[src/rtl/instr_encoder.sv]
// instr_encoder
//   Takes RV32I field tuples (opcode, rd, rs1, rs2, funct3, funct7, imm) for a
//   subset of formats, packs each into a 32-bit instruction word, and hands the
//   words to an instruction-memory writer through a small FIFO. Each word is
//   tagged with a byte address that starts at BASE_ADDR for every load session
//   and advances by 4 for every word handed off.
//
//   Ports
//     clk, reset           clock, synchronous active-high reset
//     start                one-cycle pulse, opens a load session (IDLE only)
//     in_valid/in_ready    tuple handshake; in_last marks the final tuple
//     opcode..imm          tuple fields
//     out_valid/out_ready  encoded-word handshake
//     out_addr, out_data   byte address and encoding of the FIFO head word
//     err                  pulse the cycle after a tuple is rejected
//     err_count            saturating count of rejected tuples this session
//     word_count           words handed off this session (wraps)
//     done                 one-cycle pulse when the session completes
module instr_encoder #(
  parameter int          DEPTH     = 4,
  parameter logic [31:0] BASE_ADDR = 32'h0000_0000
) (
  input  logic        clk,
  input  logic        reset,
  input  logic        start,
  input  logic        in_valid,
  output logic        in_ready,
  input  logic        in_last,
  input  logic [6:0]  opcode,
  input  logic [4:0]  rd,
  input  logic [4:0]  rs1,
  input  logic [4:0]  rs2,
  input  logic [2:0]  funct3,
  input  logic [6:0]  funct7,
  input  logic [31:0] imm,
  output logic        out_valid,
  input  logic        out_ready,
  output logic [31:0] out_addr,
  output logic [31:0] out_data,
  output logic        err,
  output logic [7:0]  err_count,
  output logic [15:0] word_count,
  output logic        done
);

  localparam int AW = $clog2(DEPTH);

  localparam logic [1:0] S_IDLE  = 2'd0;
  localparam logic [1:0] S_LOAD  = 2'd1;
  localparam logic [1:0] S_DRAIN = 2'd2;
  localparam logic [1:0] S_DONE  = 2'd3;

  localparam logic [6:0] OP_R  = 7'b0110011;
  localparam logic [6:0] OP_I  = 7'b0010011;
  localparam logic [6:0] OP_LW = 7'b0000011;
  localparam logic [6:0] OP_SW = 7'b0100011;

  function automatic logic [7:0] sat_inc8(input logic [7:0] v);
    return (v == 8'hFF) ? v : v + 8'd1;
  endfunction

  // A 12-bit signed immediate fits only when bits 31..11 are a pure sign extension.
  function automatic logic imm12_ok(input logic [31:0] v);
    return (&v[31:11]) || (~|v[31:11]);
  endfunction

  logic [1:0]    state_q, state_d;
  logic [AW-1:0] wptr_q, wptr_d, rptr_q, rptr_d;
  logic [AW:0]   cnt_q, cnt_d;
  logic [31:0]   addr_q, addr_d;
  logic          err_q, err_d;
  logic [7:0]    err_count_q, err_count_d;
  logic [15:0]   word_count_q, word_count_d;
  logic [31:0]   mem [DEPTH];

  logic [31:0] enc_word;
  logic        enc_ok;
  logic        empty, full, accept, push, pop;

  always_comb begin
    enc_word = 32'h0;
    enc_ok   = 1'b0;
    case (opcode)
      OP_R: begin
        enc_word = {funct7, rs2, rs1, funct3, rd, opcode};
        enc_ok   = 1'b1;
      end
      OP_I, OP_LW: begin
        enc_word = {imm[11:0], rs1, funct3, rd, opcode};
        enc_ok   = imm12_ok(imm);
      end
      OP_SW: begin
        enc_word = {imm[11:5], rs2, rs1, funct3, imm[4:0], opcode};
        enc_ok   = imm12_ok(imm);
      end
      default: ;
    endcase
  end

  assign empty = (cnt_q == '0);
  assign full  = (cnt_q == (AW+1)'(DEPTH));

  // Outputs are held at their reset values for the whole reset cycle so that
  // no handshake can complete while reset is asserted.
  assign in_ready   = !reset && (state_q == S_LOAD) && !full;
  assign out_valid  = !reset && !empty;
  assign out_addr   = reset ? BASE_ADDR : addr_q;
  assign out_data   = out_valid ? mem[rptr_q] : 32'h0;
  assign err        = !reset && err_q;
  assign err_count  = reset ? 8'h0 : err_count_q;
  assign word_count = reset ? 16'h0 : word_count_q;
  assign done       = !reset && (state_q == S_DONE);

  assign accept = in_valid && in_ready;
  assign push   = accept && enc_ok;
  assign pop    = out_valid && out_ready;

  always_comb begin
    state_d      = state_q;
    wptr_d       = wptr_q;
    rptr_d       = rptr_q;
    cnt_d        = cnt_q;
    addr_d       = addr_q;
    err_d        = accept && !enc_ok;
    err_count_d  = err_count_q;
    word_count_d = word_count_q;

    if (push) wptr_d = wptr_q + 1'b1;
    if (pop) begin
      rptr_d       = rptr_q + 1'b1;
      addr_d       = addr_q + 32'd4;
      word_count_d = word_count_q + 16'd1;
    end
    case ({push, pop})
      2'b10:   cnt_d = cnt_q + 1'b1;
      2'b01:   cnt_d = cnt_q - 1'b1;
      default: cnt_d = cnt_q;
    endcase
    if (accept && !enc_ok) err_count_d = sat_inc8(err_count_q);

    case (state_q)
      S_IDLE: begin
        if (start) begin
          state_d      = S_LOAD;
          addr_d       = BASE_ADDR;
          err_count_d  = 8'h0;
          word_count_d = 16'h0;
        end
      end
      S_LOAD:  if (accept && in_last) state_d = S_DRAIN;
      S_DRAIN: if (empty) state_d = S_DONE;
      default: state_d = S_IDLE;
    endcase
  end

  always_ff @(posedge clk) begin
    if (reset) begin
      state_q      <= S_IDLE;
      wptr_q       <= '0;
      rptr_q       <= '0;
      cnt_q        <= '0;
      addr_q       <= BASE_ADDR;
      err_q        <= 1'b0;
      err_count_q  <= 8'h0;
      word_count_q <= 16'h0;
    end else begin
      state_q      <= state_d;
      wptr_q       <= wptr_d;
      rptr_q       <= rptr_d;
      cnt_q        <= cnt_d;
      addr_q       <= addr_d;
      err_q        <= err_d;
      err_count_q  <= err_count_d;
      word_count_q <= word_count_d;
    end
  end

  // FIFO storage carries data only; validity comes from cnt_q.
  always_ff @(posedge clk) begin
    if (push) mem[wptr_q] <= enc_word;
  end

endmodule

[config.mk]
export PLATFORM = asap7
export DESIGN_NAME = instr_encoder
export DESIGN_NICKNAME = d
export VERILOG_FILES = /design/src/rtl/instr_encoder.sv
export SDC_FILE = /design/constraint.sdc
export NUM_CORES = 1
export LEC_CHECK = 0
export ABC_AREA = 1
export BUFFER_PORTS_ARGS = -buffer_cell BUFx2_ASAP7_75t_R
export CAP_MARGIN = 15
export CELL_PAD_IN_SITES_DETAIL_PLACEMENT = 0
export CELL_PAD_IN_SITES_GLOBAL_PLACEMENT = 1
export CORE_MARGIN = 1
export CORE_UTILIZATION = 40
export CORNER = WC
export DETAILED_ROUTE_END_ITERATION = 6
export PLACE_DENSITY_LB_ADDON = 0.1
export REMOVE_ABC_BUFFERS = 1
export SYNTH_ARGS = -nofsm -noshare
export SYNTH_HDL_FRONTEND = slang
export SYNTH_SLANG_ARGS = --single-unit
[constraint.sdc]
# times in ps, capacitances in fF
create_clock -name clk -period 630 [get_ports clk]
set_input_delay 126 -clock clk [delete_from_list [all_inputs] [get_ports clk]]
set_output_delay 126 -clock clk [all_outputs]
set_load 10 [all_outputs]
# After elaboration in Yosys (flattened, before gate mapping)
# Memories as Yosys holds them, arrays and structs flattened. A register that Yosys moved wholly into a read port is not among the register bits.
# Index checks and enable logic that the tools add are counted.
# op_classes
n_addsub	7
eq_ne	14
n_mux	25
n_reduce_logical	24
# ops
op	n
$mux 32	5
$pmux 32 s3	1
$mux 16	4
$mux 8	5
$add 32x3->32 const B	1
$reduce_and 21->1	1
$reduce_or 21->1	1
$add 16x1->16 const B	1
$eq 7x6->1 const B	2
$logic_and 1x1->1	10
$mux 2	5
$add 8x1->8 const B	1
$eq 8x8->1 const B	1
$eq 7x2->1 const B	1
$eq 7x5->1 const B	1
$eq 2x2->1 const B	3
$pmux 2 s3	1
$pmux 3 s2	1
$logic_not 1->1	5
$add 2x1->2 const B	2
$eq 2x1->1 const B	2
$ne 2x2->1 const B	2
$add 3x1->3 const B	1
$eq 3x3->1 const B	1
11 further kinds	12
# totals
reg_bits	66
mem_bits_rw	128
output_inout_bits	92
elab_cells	79
n_memories	1
# mem_list
name	depth	width	read_ports	rd_ports_with_merged_regs	write_ports	line	source
mem	4	32	1	1	1	74	logic [31:0] mem [DEPTH];

# Longest topological paths before layout
# Gate-level depths: netlist (run 1).
# logic_depth
depth_word	9
depth_mapped	12

# Least setup slack after synthesis (run 1)
# Ideal clock, no wire load.
# synth_timing
path_type	input to output
startpoint	input reset
endpoint	output out_data[1]
arrival_ps	535.1
required_time_ps	504.0
path_slack_ps	-31.1
path_stages	7
path_cell_list	BUFx3 INVx1 OA21x2 BUFx3 INVx1 AOI21x1 BUFx2
# synth_via
elab_chain_len	3
# synth_rtl
item	line	source
from (decl)	24	input logic reset,
$logic_not 1->1	106	assign out_valid = !reset && !empty;
$logic_and 1x1->1	106	
named net out_valid	36	output logic out_valid,
$mux 32	108	assign out_data = out_valid ? mem[rptr_q] : 32'h0;
to (decl)	39	output logic [31:0] out_data,
# The timed path passes the listed nets, and every way through them passes these cells.

==> results.ini, run 1 <==
[run_status]
outcome=completed

[clock_tree]
clkTransAtPathRegs_ps=26
clk_latency_ps=128
cts_hold_buf=0
clock_path_buffers=2
cts-root-buf=BUFx4
cts.htree.levels=4
cts-buffers-inserted=17
cts_tree=done
clock-sinks=178

[die]
std_cell_rows=67
fp.dieArea_um2=414
initial_utilization_pct=40.6
die_x_um=20.3
core-area_um2=331
die_y_um=20.3
ioPinCount=162

[sta]
rsz0062_at_grt=true
worst_slack_ps=12.2
skew_ps=7.82
tns_ps=0
fmax_mhz=1620
relSlewSlack_pct=41.3
fin_crit_sh_pct=98.1
worst_pin_slew_ps=188
setup_violations=0
period_minus_slack_ps=618
report.final.hold_viol_count=0
slew_violations=0

[critical_path]
worst_setup_path_start_kind=flop
crit_fanout=21
worstSetupPathType=reg -> out
cp.arrival_ps=492
crit_required_ps=504
critPathCaptureType=output port

[global_routing]
grt_use_total_pct=8.51
overflow=0
grt_pass1_vias=8978
grt_pass1_wl_um=4490
grt_max_degree=45

[detailed_routing]
drc=0
viasPerCell=6.85
m3_length_um=1270
wl_m4_um=222
drt_pass1_iterations=4
totalWireLength_um=2860
dr_total_vias=9493
ant_nets=0
drt_iter0_markers=193
wirelength_m2_um=1280
wl_per_cell_um=2.07

[place]
dpl.cell_count=1351
port_buffers=156
post-place-ws_ps=30.5
dpl-instance-area_um2=147
place.gp.congestion=0.533
post-dp-hpwl_um=2040

[synthesis]
ys_seq_elements=178
ys_seq_area_share_pct=38.6
synthesis.area_um2=135
yosysUniqueCellTypes=34
avgSynthCellArea_um2=0.122
synthCells=1101
ys.warnings.count=1

[cells_and_area]
fin_util_pct=46.1
final_cells=1385
drive_gt1_share_pct=25.6
fillCellCount=1852
layout.nets=1309
antenna_cells=0
fin_area_um2=153
syn_to_final_growth_pct=13.5

[power]
p_leak_nw=2110
vdd_ir_drop_max_mv=1.54
seqPwrFrac_pct=50.7
combPwrFrac_pct=6.1
p_int_mw=0.409
p_per_area_mw_per_mm2=3460
clkPwrFrac_pct=43.2
p_sw_mw=0.117
switching_share_pct=22.1

[hold_path]
hold_path_class=in -> reg

[job]
max-cap-violations=0

[sequential cells by signal, summed over array words and instances, names as in the netlist, named ones only]
| register | count |
|---|---|
| wptr_q | 2 |
| rptr_q | 2 |
| state_q | 2 |
| err_count_q | 8 |
| word_count_q | 16 |
| err_q | 1 |
| cnt_q | 3 |
| addr_q | 30 |
| mem | 112 |
[cells in the final DEF, fill, tap and decap left out, types with 2 or more instances in the layout]
master	instances
OR3x1	15
BUFx24	2
AND4x1	5
NOR2x1	229
INVx2	3
XOR2x2	9
OA211x2	4
AOI21x1	51
DFFHQNx1	176
BUFx5	2
AO21x1	215
INVx5	2
BUFx3	31
AO22x1	5
DFFHQNx2	2
BUFx6f	6
BUFx10	17
BUFx2	150
NAND3x1	5
BUFx4f	4
OAI21x1	15
AO32x1	13
AO21x2	20
OR2x2	2
INVx3	5
AOI211x1	4
OR4x1	4
AND2x2	29
NAND2x1	65
OA21x2	23
NOR2x2	3
TIELOx1	5
NAND2x2	3
NOR3x1	2
AND3x1	45
OR5x1	2
INVx1	73
[final timing paths]
check,slack [ps],startpoint,to,depth (start not counted)
max reg2reg,86,cnt_q[2],addr_q[6],10
min reg2reg,75,mem[1][1],mem[1][1],1
max,12,flop,out_data[10],6
min,31,start,err_count_q[6],2
[per-layer routing]
metal / global-route usage [%] / share of wire [%] / up-vias
M1: - / - / 3919
M2: 20.5 / 45 / 5072
M3: 16.0 / 44 / 405
M4: 2.81 / 7.8 / 97
M5: 2.41 / 3.2 / 0
M6: 0 / 0 / 0
M7: 0 / 0 / -
[layout make-up]
type	instances	area (um2)	share of cell area (%)
clock buffers	26	5.02	3.28
flip-flops and latches	178	51.9	34.0
tie cells	5	0.219	0.143
inverters	79	3.60	2.36
multi-input cells	771	73.0	47.8
well taps	134	3.91	2.56
clock inverters	5	0.423	0.277
repair buffers	187	14.7	9.59
[metrics by stage]
step           total power, mW  hold WS (ps)
2_1_floorplan            0.296          71.7
3_3_place_gp             0.309          74.2
3_5_place_dp             0.309          74.2
4_1_cts                  0.533          25.8
5_1_grt                  0.541          23.9
6_report                 0.528          30.5
[synthesized netlist by cell type, drive strengths merged]
| master | number | area share, % |
|---|---|---|
| AND2 | 29 | 1.9 |
| AND3 | 46 | 3.1 |
| AND4 | 5 | 0.38 |
| AND5 | 1 | 0.087 |
| AO21 | 235 | 15 |
| AO22 | 5 | 0.49 |
| AO32 | 13 | 1.1 |
| AOI21 | 51 | 4.4 |
| AOI211 | 4 | 0.52 |
| AOI221 | 1 | 0.15 |
| BUF | 72 | 4.5 |
| DFFHQN | 178 | 39 |
| INV | 79 | 2.6 |
| NAND2 | 68 | 4.5 |
| NAND3 | 5 | 0.60 |
| NOR2 | 232 | 15 |
| NOR3 | 2 | 0.24 |
| OA21 | 23 | 1.7 |
| OA211 | 4 | 0.35 |
| OAI21 | 15 | 1.3 |
| OR2 | 2 | 0.13 |
| OR3 | 15 | 0.97 |
| OR4 | 4 | 0.30 |
| OR5 | 2 | 0.17 |
| TIELO | 1 | 0.032 |
| XOR2 | 9 | 1.1 |
[timing repair]
| action | CTS | global route |
|---|---|---|
| setup endpoints to repair | 29 | 25 |
| resized for setup | 27 | 4 |
| pin swaps | 0 | 0 |
| setup buffers | 1 | 2 |
[critical path, cell delays in order (launching register included)]
cell and delay [ps]:
DFFHQNx2 107, INVx3 47, BUFx3 73, AO21x1 40, AO21x1 26, AOI21x1 18
BUFx3 49
[power groups by stage]
stage	combinational (mW)	sequential [mW]	clock (mW)
6_report	0.0321	0.268	0.228
3_5_place_dp	0.0321	0.277	0
2_1_floorplan	0.0188	0.277	0
3_3_place_gp	0.0321	0.277	0
4_1_cts	0.0323	0.268	0.232
5_1_grt	0.0337	0.268	0.240
[cells by family after synthesis]
logic type | count (synthesis) | share of synthesized area, %
other cells | 1 | 0.0325
flops | 178 | 38.6
buf+inv | 151 | 7.14
simple gates | 411 | 27.6
xor+xnor | 9 | 1.07
compound gates | 351 | 25.6
Power figures use the tool's default switching activity.
==> inputs of run 2 (changes only) <==
--- a/config.mk
+++ b/config.mk
@@ -5,7 +5,7 @@
 export SDC_FILE = /design/constraint.sdc
 export NUM_CORES = 1
 export LEC_CHECK = 0
-export ABC_AREA = 1
+export ABC_AREA = 0
 export BUFFER_PORTS_ARGS = -buffer_cell BUFx2_ASAP7_75t_R
 export CAP_MARGIN = 15
 export CELL_PAD_IN_SITES_DETAIL_PLACEMENT = 0
==> constraint.sdc (replaced) <==
# times in ps, capacitances in fF
create_clock -name clk -period 709 [get_ports clk]
set_input_delay 141.8 -clock clk [delete_from_list [all_inputs] [get_ports clk]]
set_output_delay 141.8 -clock clk [all_outputs]
set_load 10 [all_outputs]
==> run 2 against run 1 <==
Net effect:
- count of clock-buffer cells in the layout shrank 3
- flip-flop and latch count is the same
- worst hold slack gained 18 ps
- design area shrank 3.0%
- clock skew grew 0.95 ps
- power grew 2.2%
- cell count shrank 6.4%
- register-to-register slack gained 24 ps
- area after synthesis shrank 3.2%
- die area shrank 2.9%
- via count shrank 7.1%
- critical endpoint is now out_data[7]
- largest cell class unchanged
==> results.ini, run 2 <==
[place]
dpl-instance-area_um2=142  ; was 147 um2
port_buffers=156  ; unchanged
post-dp-hpwl_um=1700  ; was 2040 um
place.gp.congestion=0.530  ; was 0.533

[die]
core-area_um2=320  ; was 331 um2
std_cell_rows=66  ; was 67
ioPinCount=162  ; unchanged
initial_utilization_pct=40.7  ; was 40.6%
fp.dieArea_um2=402  ; was 414 um2
die_y_um=20.1  ; was 20.3 um
die_x_um=20.1  ; was 20.3 um

[critical_path]
crit_slowest_cell=DFFHQNx3  ; was DFFHQNx2
worst_setup_path_start_kind=flop  ; unchanged
crit_family=flip-flops  ; was buffers and inverters
r2r-end=addr_q[18]  ; was addr_q[6]
cp_cell_sequence=BUFx5 > OA211x2 > OA21x2 > BUFx2  ; was INVx3 > BUFx3 > AO21x1 > AO21x1 > AOI21x1 > BUFx3
crit_buf_inv=2  ; was 3
ff2ff_setup_slack_ps=110  ; was 86 ps
crit_fanout=32  ; was 21
cp.arrival_ps=530  ; was 492 ps
worstSetupPathType=reg -> out  ; unchanged
cp_slowest_stage_delay_ps=142  ; was 107 ps
reg2regPathDepth=8  ; was 10
crit_required_ps=567  ; was 504 ps
critPathCaptureType=output port  ; unchanged
r2r-start=cnt_q[0]  ; was cnt_q[2]

[clock_tree]
cts-buffers-inserted=17  ; unchanged
cts_hold_buf=0  ; unchanged
clkTransAtPathRegs_ps=28  ; was 26 ps
cts-root-buf=BUFx4  ; unchanged
clk_latency_ps=127  ; was 128 ps
cts_tree=done  ; unchanged
clock-sinks=178  ; unchanged
clock_path_buffers=2  ; unchanged
cts.htree.levels=4  ; unchanged
ctsResizeCount=0  ; was 27

[cells_and_area]
fin_area_um2=148  ; was 153 um2
reg.largest.list=mem (112), addr_q (30), word_count_q (16)  ; unchanged
syn_to_final_growth_pct=13.7  ; was 13.5%
fillCellCount=1747  ; was 1,852
final_cell_mix=NAND2x1, DFFHQNx1, BUFx2  ; was NOR2x1, AO21x1, DFFHQNx1
antenna_cells=0  ; unchanged
largest_reg_flops=112  ; unchanged
layout.nets=1221  ; was 1,309
regMostFlops=mem  ; unchanged
layout_commonest_cell=NAND2x1  ; was NOR2x1
drive_gt1_share_pct=43.1  ; was 25.6%

[detailed_routing]
m3_length_um=1190  ; was 1270 um
drc=0  ; unchanged
drt_pass1_iterations=4  ; unchanged
ant_nets=0  ; unchanged
wirelength_m2_um=1120  ; was 1280 um
dr_total_vias=8819  ; was 9,493
totalWireLength_um=2560  ; was 2860 um
wl_per_cell_um=1.98  ; was 2.07 um
wl_m4_um=148  ; was 222 um
drt_iter0_markers=196  ; was 193
viasPerCell=6.80  ; was 6.85

[hold_path]
hold_path_class=in -> reg  ; unchanged
whs_path_depth=2  ; unchanged
hp-start=in_last  ; was start
min_to=state_q[1]  ; was err_count_q[6]

[synthesis]
synth_top_area_share_pct=39.8  ; was 38.6%
synthAdderAreaFrac_pct=0  ; unchanged
yosysUniqueCellTypes=30  ; was 34
yosysTopAreaCell=DFFHQNx1  ; unchanged
synth_commonest_cells=NAND2x1, DFFHQNx1, OA21x2, INVx1, BUFx2  ; was NOR2x1, AO21x1, DFFHQNx1, INVx1, NAND2x1
avgSynthCellArea_um2=0.126  ; was 0.122 um2
synth_comb_area_leader=simple AND/OR/NAND/NOR gates  ; unchanged
synth-simple-area-share_pct=30.2  ; was 27.6%
synthesis.area_um2=130  ; was 135 um2
ys.warnings.count=1  ; unchanged
synth_area_leaders=DFFHQNx1, NAND2x1, OA21x2  ; was DFFHQNx1, NOR2x1, AO21x1
synth-compound-area-share_pct=20.1  ; was 25.6%
synth.most_common_cell=NAND2x1  ; was NOR2x1
ys_seq_elements=178  ; unchanged
ys_seq_area_share_pct=39.8  ; was 38.6%
synth_flop_cell=DFFHQNx1  ; unchanged
yosys.area_share.xor_xnor_pct=2.95  ; was 1.07%
async_flop_share_pct=0  ; unchanged
synthCells=1032  ; was 1,101

[sta]
period_minus_slack_ps=671
report.final.hold_viol_count=0  ; unchanged
slew_violations=0  ; unchanged
relSlewSlack_pct=49.4  ; was 41.3%
skew_ps=8.78  ; was 7.82 ps
worst_pin_slew_ps=162  ; was 188 ps
rsz0062_at_grt=false  ; was true
fin_crit_sh_pct=94.7
whs_ps=48.3  ; was 30.5 ps
setup_violations=0  ; unchanged
fmax_mhz=1490

[power]
totalPowerFinal_mw=0.540  ; was 0.528 mW
p_leak_nw=2140  ; was 2110 nW
p_per_area_mw_per_mm2=3640  ; was 3460 mW/mm2
vdd_ir_drop_max_mv=2.10  ; was 1.54 mV

[job]
max-cap-violations=0  ; unchanged

[global_routing]
grt_pass1_vias=8271  ; was 8,978
grt_use_total_pct=7.76  ; was 8.51%
overflow=0  ; unchanged
grt_pass1_wl_um=4060  ; was 4490 um
grt_max_degree=56  ; was 45

[run_status]
outcome=completed  ; unchanged

run 2: cell count changes after synthesis, sizes merged, moves of 9 or more:
| cell | previous run | this run |
|---|---|---|
| AO21 | 235 | 10 |
| NOR2 | 232 | 62 |
| NAND2 | 68 | 196 |
| OA21 | 23 | 140 |
| OA211 | 4 | 61 |
| AOI21 | 51 | 1 |
| OR3 | 15 | 37 |
| AND2 | 29 | 47 |
| OR2 | 2 | 18 |
| AO32 | 13 | 1 |
| OR5 | 2 | 13 |
| XOR2 | 9 | 19 |
| OR4 | 4 | 13 |
run 2: how the worst max path moves through the flow:
stage                             end  cells past startpoint  slack, ps    start
final                     out_data[7]                      4         38     flop
after global routing      out_data[7]                      5         16     flop
after CTS                 out_data[4]                      5         16     flop
after detailed placement   mem[3][17]                      9         46  imm[15]
after global placement     mem[3][17]                      9         48  imm[15]
after floorplan           out_data[0]                      2       -294     flop
run 2: layout make-up:
| class | count | area (um2) | area share (%) |
|---|---|---|---|
| clock inverter | 9 | 1.14 | 0.767 |
| tap | 132 | 3.85 | 2.60 |
| sequential | 178 | 51.9 | 35.0 |
| tie | 5 | 0.219 | 0.148 |
| inverter | 74 | 3.27 | 2.20 |
| multi-input combinational | 702 | 69.4 | 46.8 |
| timing repair buffer | 173 | 13.3 | 8.98 |
| clock buffer | 23 | 5.12 | 3.45 |
run 2: where the power goes:
group          total [mW]  switching [mW]  leakage (nW)  internal (mW)
combinational      0.0789          0.0471          1470         0.0304
sequential          0.241         0.00291           542          0.238
clock               0.220          0.0934           123          0.126
total               0.540           0.143          2140          0.394
run 2: kinds of logic (layout without fill, tap and decap cells):
kind of cell / Yosys count / in the layout
xor gates and xnor gates: 24 / 24
and+or+nand+nor: 438 / 438
AOI/OAI and AO/OA: 240 / 240
buffers and inverters: 151 / 279
DFF: 178 / 178
other: 1 / 5
run 2: worst register-to-register path, delay by kind of cell, from the launching register on:
kind / cells / stage delay, ps
AND/OR/NAND/NOR: 5 / 310
flip-flops: 1 / 120
AO/OA/AOI/OAI: 1 / 52
XOR/XNOR: 1 / 49
buffers and inverters: 1 / 48
run 2: repair_timing:
action,4_1_cts,5_1_grt
endpoints found under the hold margin,0,0
endpoints found under the setup margin,0,12
setup buffers,0,1
run 2: metal layers:
layer	vias to the layer above	share of wire (%)	global-route usage [%]
M7	-	0	0
M6	0	0	0
M5	0	3.9	2.42
M4	109	5.8	2.78
M3	300	47	14.9
M2	4746	44	17.9
M1	3664	-	-
run 2: through the flow:
step / setup TNS (ps) / setup slack [ps] / utilization [%] / instances
2_1_floorplan: -13578 / -294 / - / 959
3_3_place_gp: 0 / 48.2 / 44.3 / 1263
3_5_place_dp: 0 / 46.1 / 44.3 / 1263
4_1_cts: 0 / 16.5 / 46.2 / 1295
5_1_grt: 0 / 16.4 / 46.3 / 1296
6_report: 0 / 37.5 / 46.3 / 1296
==> inputs of run 3 (changes only) <==
--- a/config.mk
+++ b/config.mk
@@ -14,8 +14,11 @@
 export CORE_UTILIZATION = 40
 export CORNER = WC
 export DETAILED_ROUTE_END_ITERATION = 6
+export GPL_TIMING_DRIVEN = 0
 export PLACE_DENSITY_LB_ADDON = 0.1
+export RECOVER_POWER = 50
 export REMOVE_ABC_BUFFERS = 1
+export SKIP_LAST_GASP = 1
 export SYNTH_ARGS = -nofsm -noshare
 export SYNTH_HDL_FRONTEND = slang
 export SYNTH_SLANG_ARGS = --single-unit
==> run 3 against run 2 <==
Net effect:
- sequential share of layout area decreased by 0.74 points
- largest cell class unchanged
- critical path type is now in -> reg
- clock skew decreased by 0.076 ps
- power decreased by 6.2%
- flip-flop and latch count unchanged
==> results.ini, run 3 (synthesis results as in run 2) <==
[place]
post-dp-hpwl_um=1860  ; was 1700 um
port_buffers=156  ; unchanged
dpl.cell_count=1286  ; was 1,263
place.gp.congestion=0.531  ; was 0.530

[clock_tree]
cts-buffers-inserted=17  ; unchanged
clock_path_buffers=2  ; unchanged
clkTransAtPathRegs_ps=23  ; was 28 ps
cts-root-buf=BUFx4  ; unchanged
clk_latency_ps=127  ; about the same
cts_setup_buffers=2  ; was 0
ctsResizeCount=0  ; unchanged
cts.htree.levels=4  ; unchanged
cts_tree=done  ; unchanged
clock-sinks=178  ; unchanged
cts_hold_buf=0  ; unchanged

[critical_path]
critPathCaptureType=flop  ; was output port
crit_required_ps=805  ; was 567 ps
worstSetupPathType=in -> reg  ; was reg -> out
crit_fanout=30  ; was 32
cp_cell_sequence=BUFx4 > BUFx12f > BUFx16f > NOR2x1 > OA211x2 > NAND2x1 > AO31x2 > OR3x1 > BUFx2 > BUFx6f > BUFx6f > BUFx6f > OA21x2  ; was BUFx5 > OA211x2 > OA21x2 > BUFx2
worst_setup_path_start_kind=input pin  ; was flop
crit_slowest_cell=OR3x1  ; was DFFHQNx3
crit_top_cell=BUFx6f
cp.arrival_ps=776  ; was 530 ps
cp_slowest_stage_delay_ps=72  ; was 142 ps
ff2ff_setup_slack_ps=80  ; was 110 ps

[cells_and_area]
final_cell_mix=NAND2x1, DFFHQNx1, BUFx2  ; unchanged
regMostFlops=mem  ; unchanged
drive_gt1_share_pct=44.1  ; was 43.1%
final_cells=1316  ; was 1,296
register_area_um2=51.9  ; unchanged
largest_reg_flops=112  ; unchanged
multiInputGateArea_um2=69.4  ; unchanged
antenna_cells=0  ; unchanged
layout_commonest_cell=NAND2x1  ; unchanged
reg.largest.list=mem (112), addr_q (30), word_count_q (16)  ; unchanged
layout.nets=1245  ; was 1,221
fin_util_pct=47.3  ; was 46.3%
syn_to_final_growth_pct=16.2  ; was 13.7%
fillCellCount=1755  ; was 1,747

[sta]
fin_crit_sh_pct=95.8  ; was 94.7%
setup_violations=0  ; unchanged
relSlewSlack_pct=16.4  ; was 49.4%
slew_violations=0  ; unchanged
fmax_mhz=1470  ; was 1490 MHz
report.final.hold_viol_count=0  ; unchanged
period_minus_slack_ps=679  ; was 671 ps
rsz0062_at_grt=false  ; unchanged
worst_pin_slew_ps=267  ; was 162 ps
skew_ps=8.70  ; was 8.78 ps

[global_routing]
grt_pass1_vias=8510  ; was 8,271
overflow=0  ; unchanged
grt_use_total_pct=7.89  ; was 7.76%
grt_pass1_wl_um=4120  ; was 4060 um
grt_max_degree=31  ; was 56

[die]
die_y_um=20.1  ; unchanged
core-area_um2=320  ; unchanged
die_x_um=20.1  ; unchanged
ioPinCount=162  ; unchanged
initial_utilization_pct=40.7  ; unchanged
std_cell_rows=66  ; unchanged
fp.dieArea_um2=402  ; unchanged

[power]
p_per_area_mw_per_mm2=3340  ; was 3640 mW/mm2
p_leak_nw=2250  ; was 2140 nW
vdd_ir_drop_max_mv=1.45  ; was 2.10 mV
totalPowerFinal_mw=0.506  ; was 0.540 mW

[detailed_routing]
wl_per_cell_um=1.95  ; was 1.98 um
ant_nets=0  ; unchanged
viasPerCell=6.76  ; was 6.80
drt_pass1_iterations=3  ; was 4
drt_iter0_markers=118  ; was 196
dr_total_vias=8890  ; was 8,819
drc=0  ; unchanged
totalWireLength_um=2560  ; about the same

[job]
max-cap-violations=0  ; unchanged

[run_status]
outcome=completed  ; unchanged

[hold_path]
hold_path_class=in -> reg  ; unchanged

[run 3: per-stage QoR]
step / hold slack, ps / setup slack, ps / setup TNS [ps] / area [um2]
final: 50.1 / 29.6 / 0 / 151
after floorplan: 73.1 / -294 / -13578 / 125
after detailed placement: 74.9 / -78.7 / -2273 / 147
after CTS: 44.7 / 27.6 / 0 / 152
after global placement: 75.7 / -472 / -73390 / 140
after global routing: 41.3 / 11.5 / 0 / 151
[run 3: worst max-delay path: cells and delay by family]
kind | cells | cell delay (ps)
AND/OR/NAND/NOR | 3 | 115
buffers and inverters | 7 | 332
AO/OA/AOI/OAI | 3 | 161
[run 3: path summary, 6_finish.rpt]
kind | depth (start not counted) | start | end
max | 13 | reset | mem[3][19]
min | 2 | in_last | state_q[1]
max reg2reg | 7 | cnt_q[0] | addr_q[29]
min reg2reg | 1 | mem[3][1] | mem[3][1]
[run 3: layout make-up]
type,count,share of cell area [%]
sequential,178,34.3
clock buffer,26,3.00
inverter,74,2.16
multi-input combinational,702,45.8
clock inverter,2,0.260
timing repair buffer,197,11.8
tap,132,2.54
tie,5,0.144
[run 3: metal layers]
metal / routed length [um] / GRT usage [%] / vias up
M1: - / - / 3708
M2: 1080 / 17.6 / 4786
M3: 1230 / 15.6 / 278
M4: 132 / 2.30 / 118
M5: 121 / 3.01 / 0
M6: 0 / 0 / 0
M7: 0 / 0 / -
[run 3: where the power goes]
part           internal [mW]  switching [mW]  leakage, nW
Combinational         0.0321          0.0473         1620
Clock                  0.102          0.0815         93.7
Sequential             0.238         0.00287          542
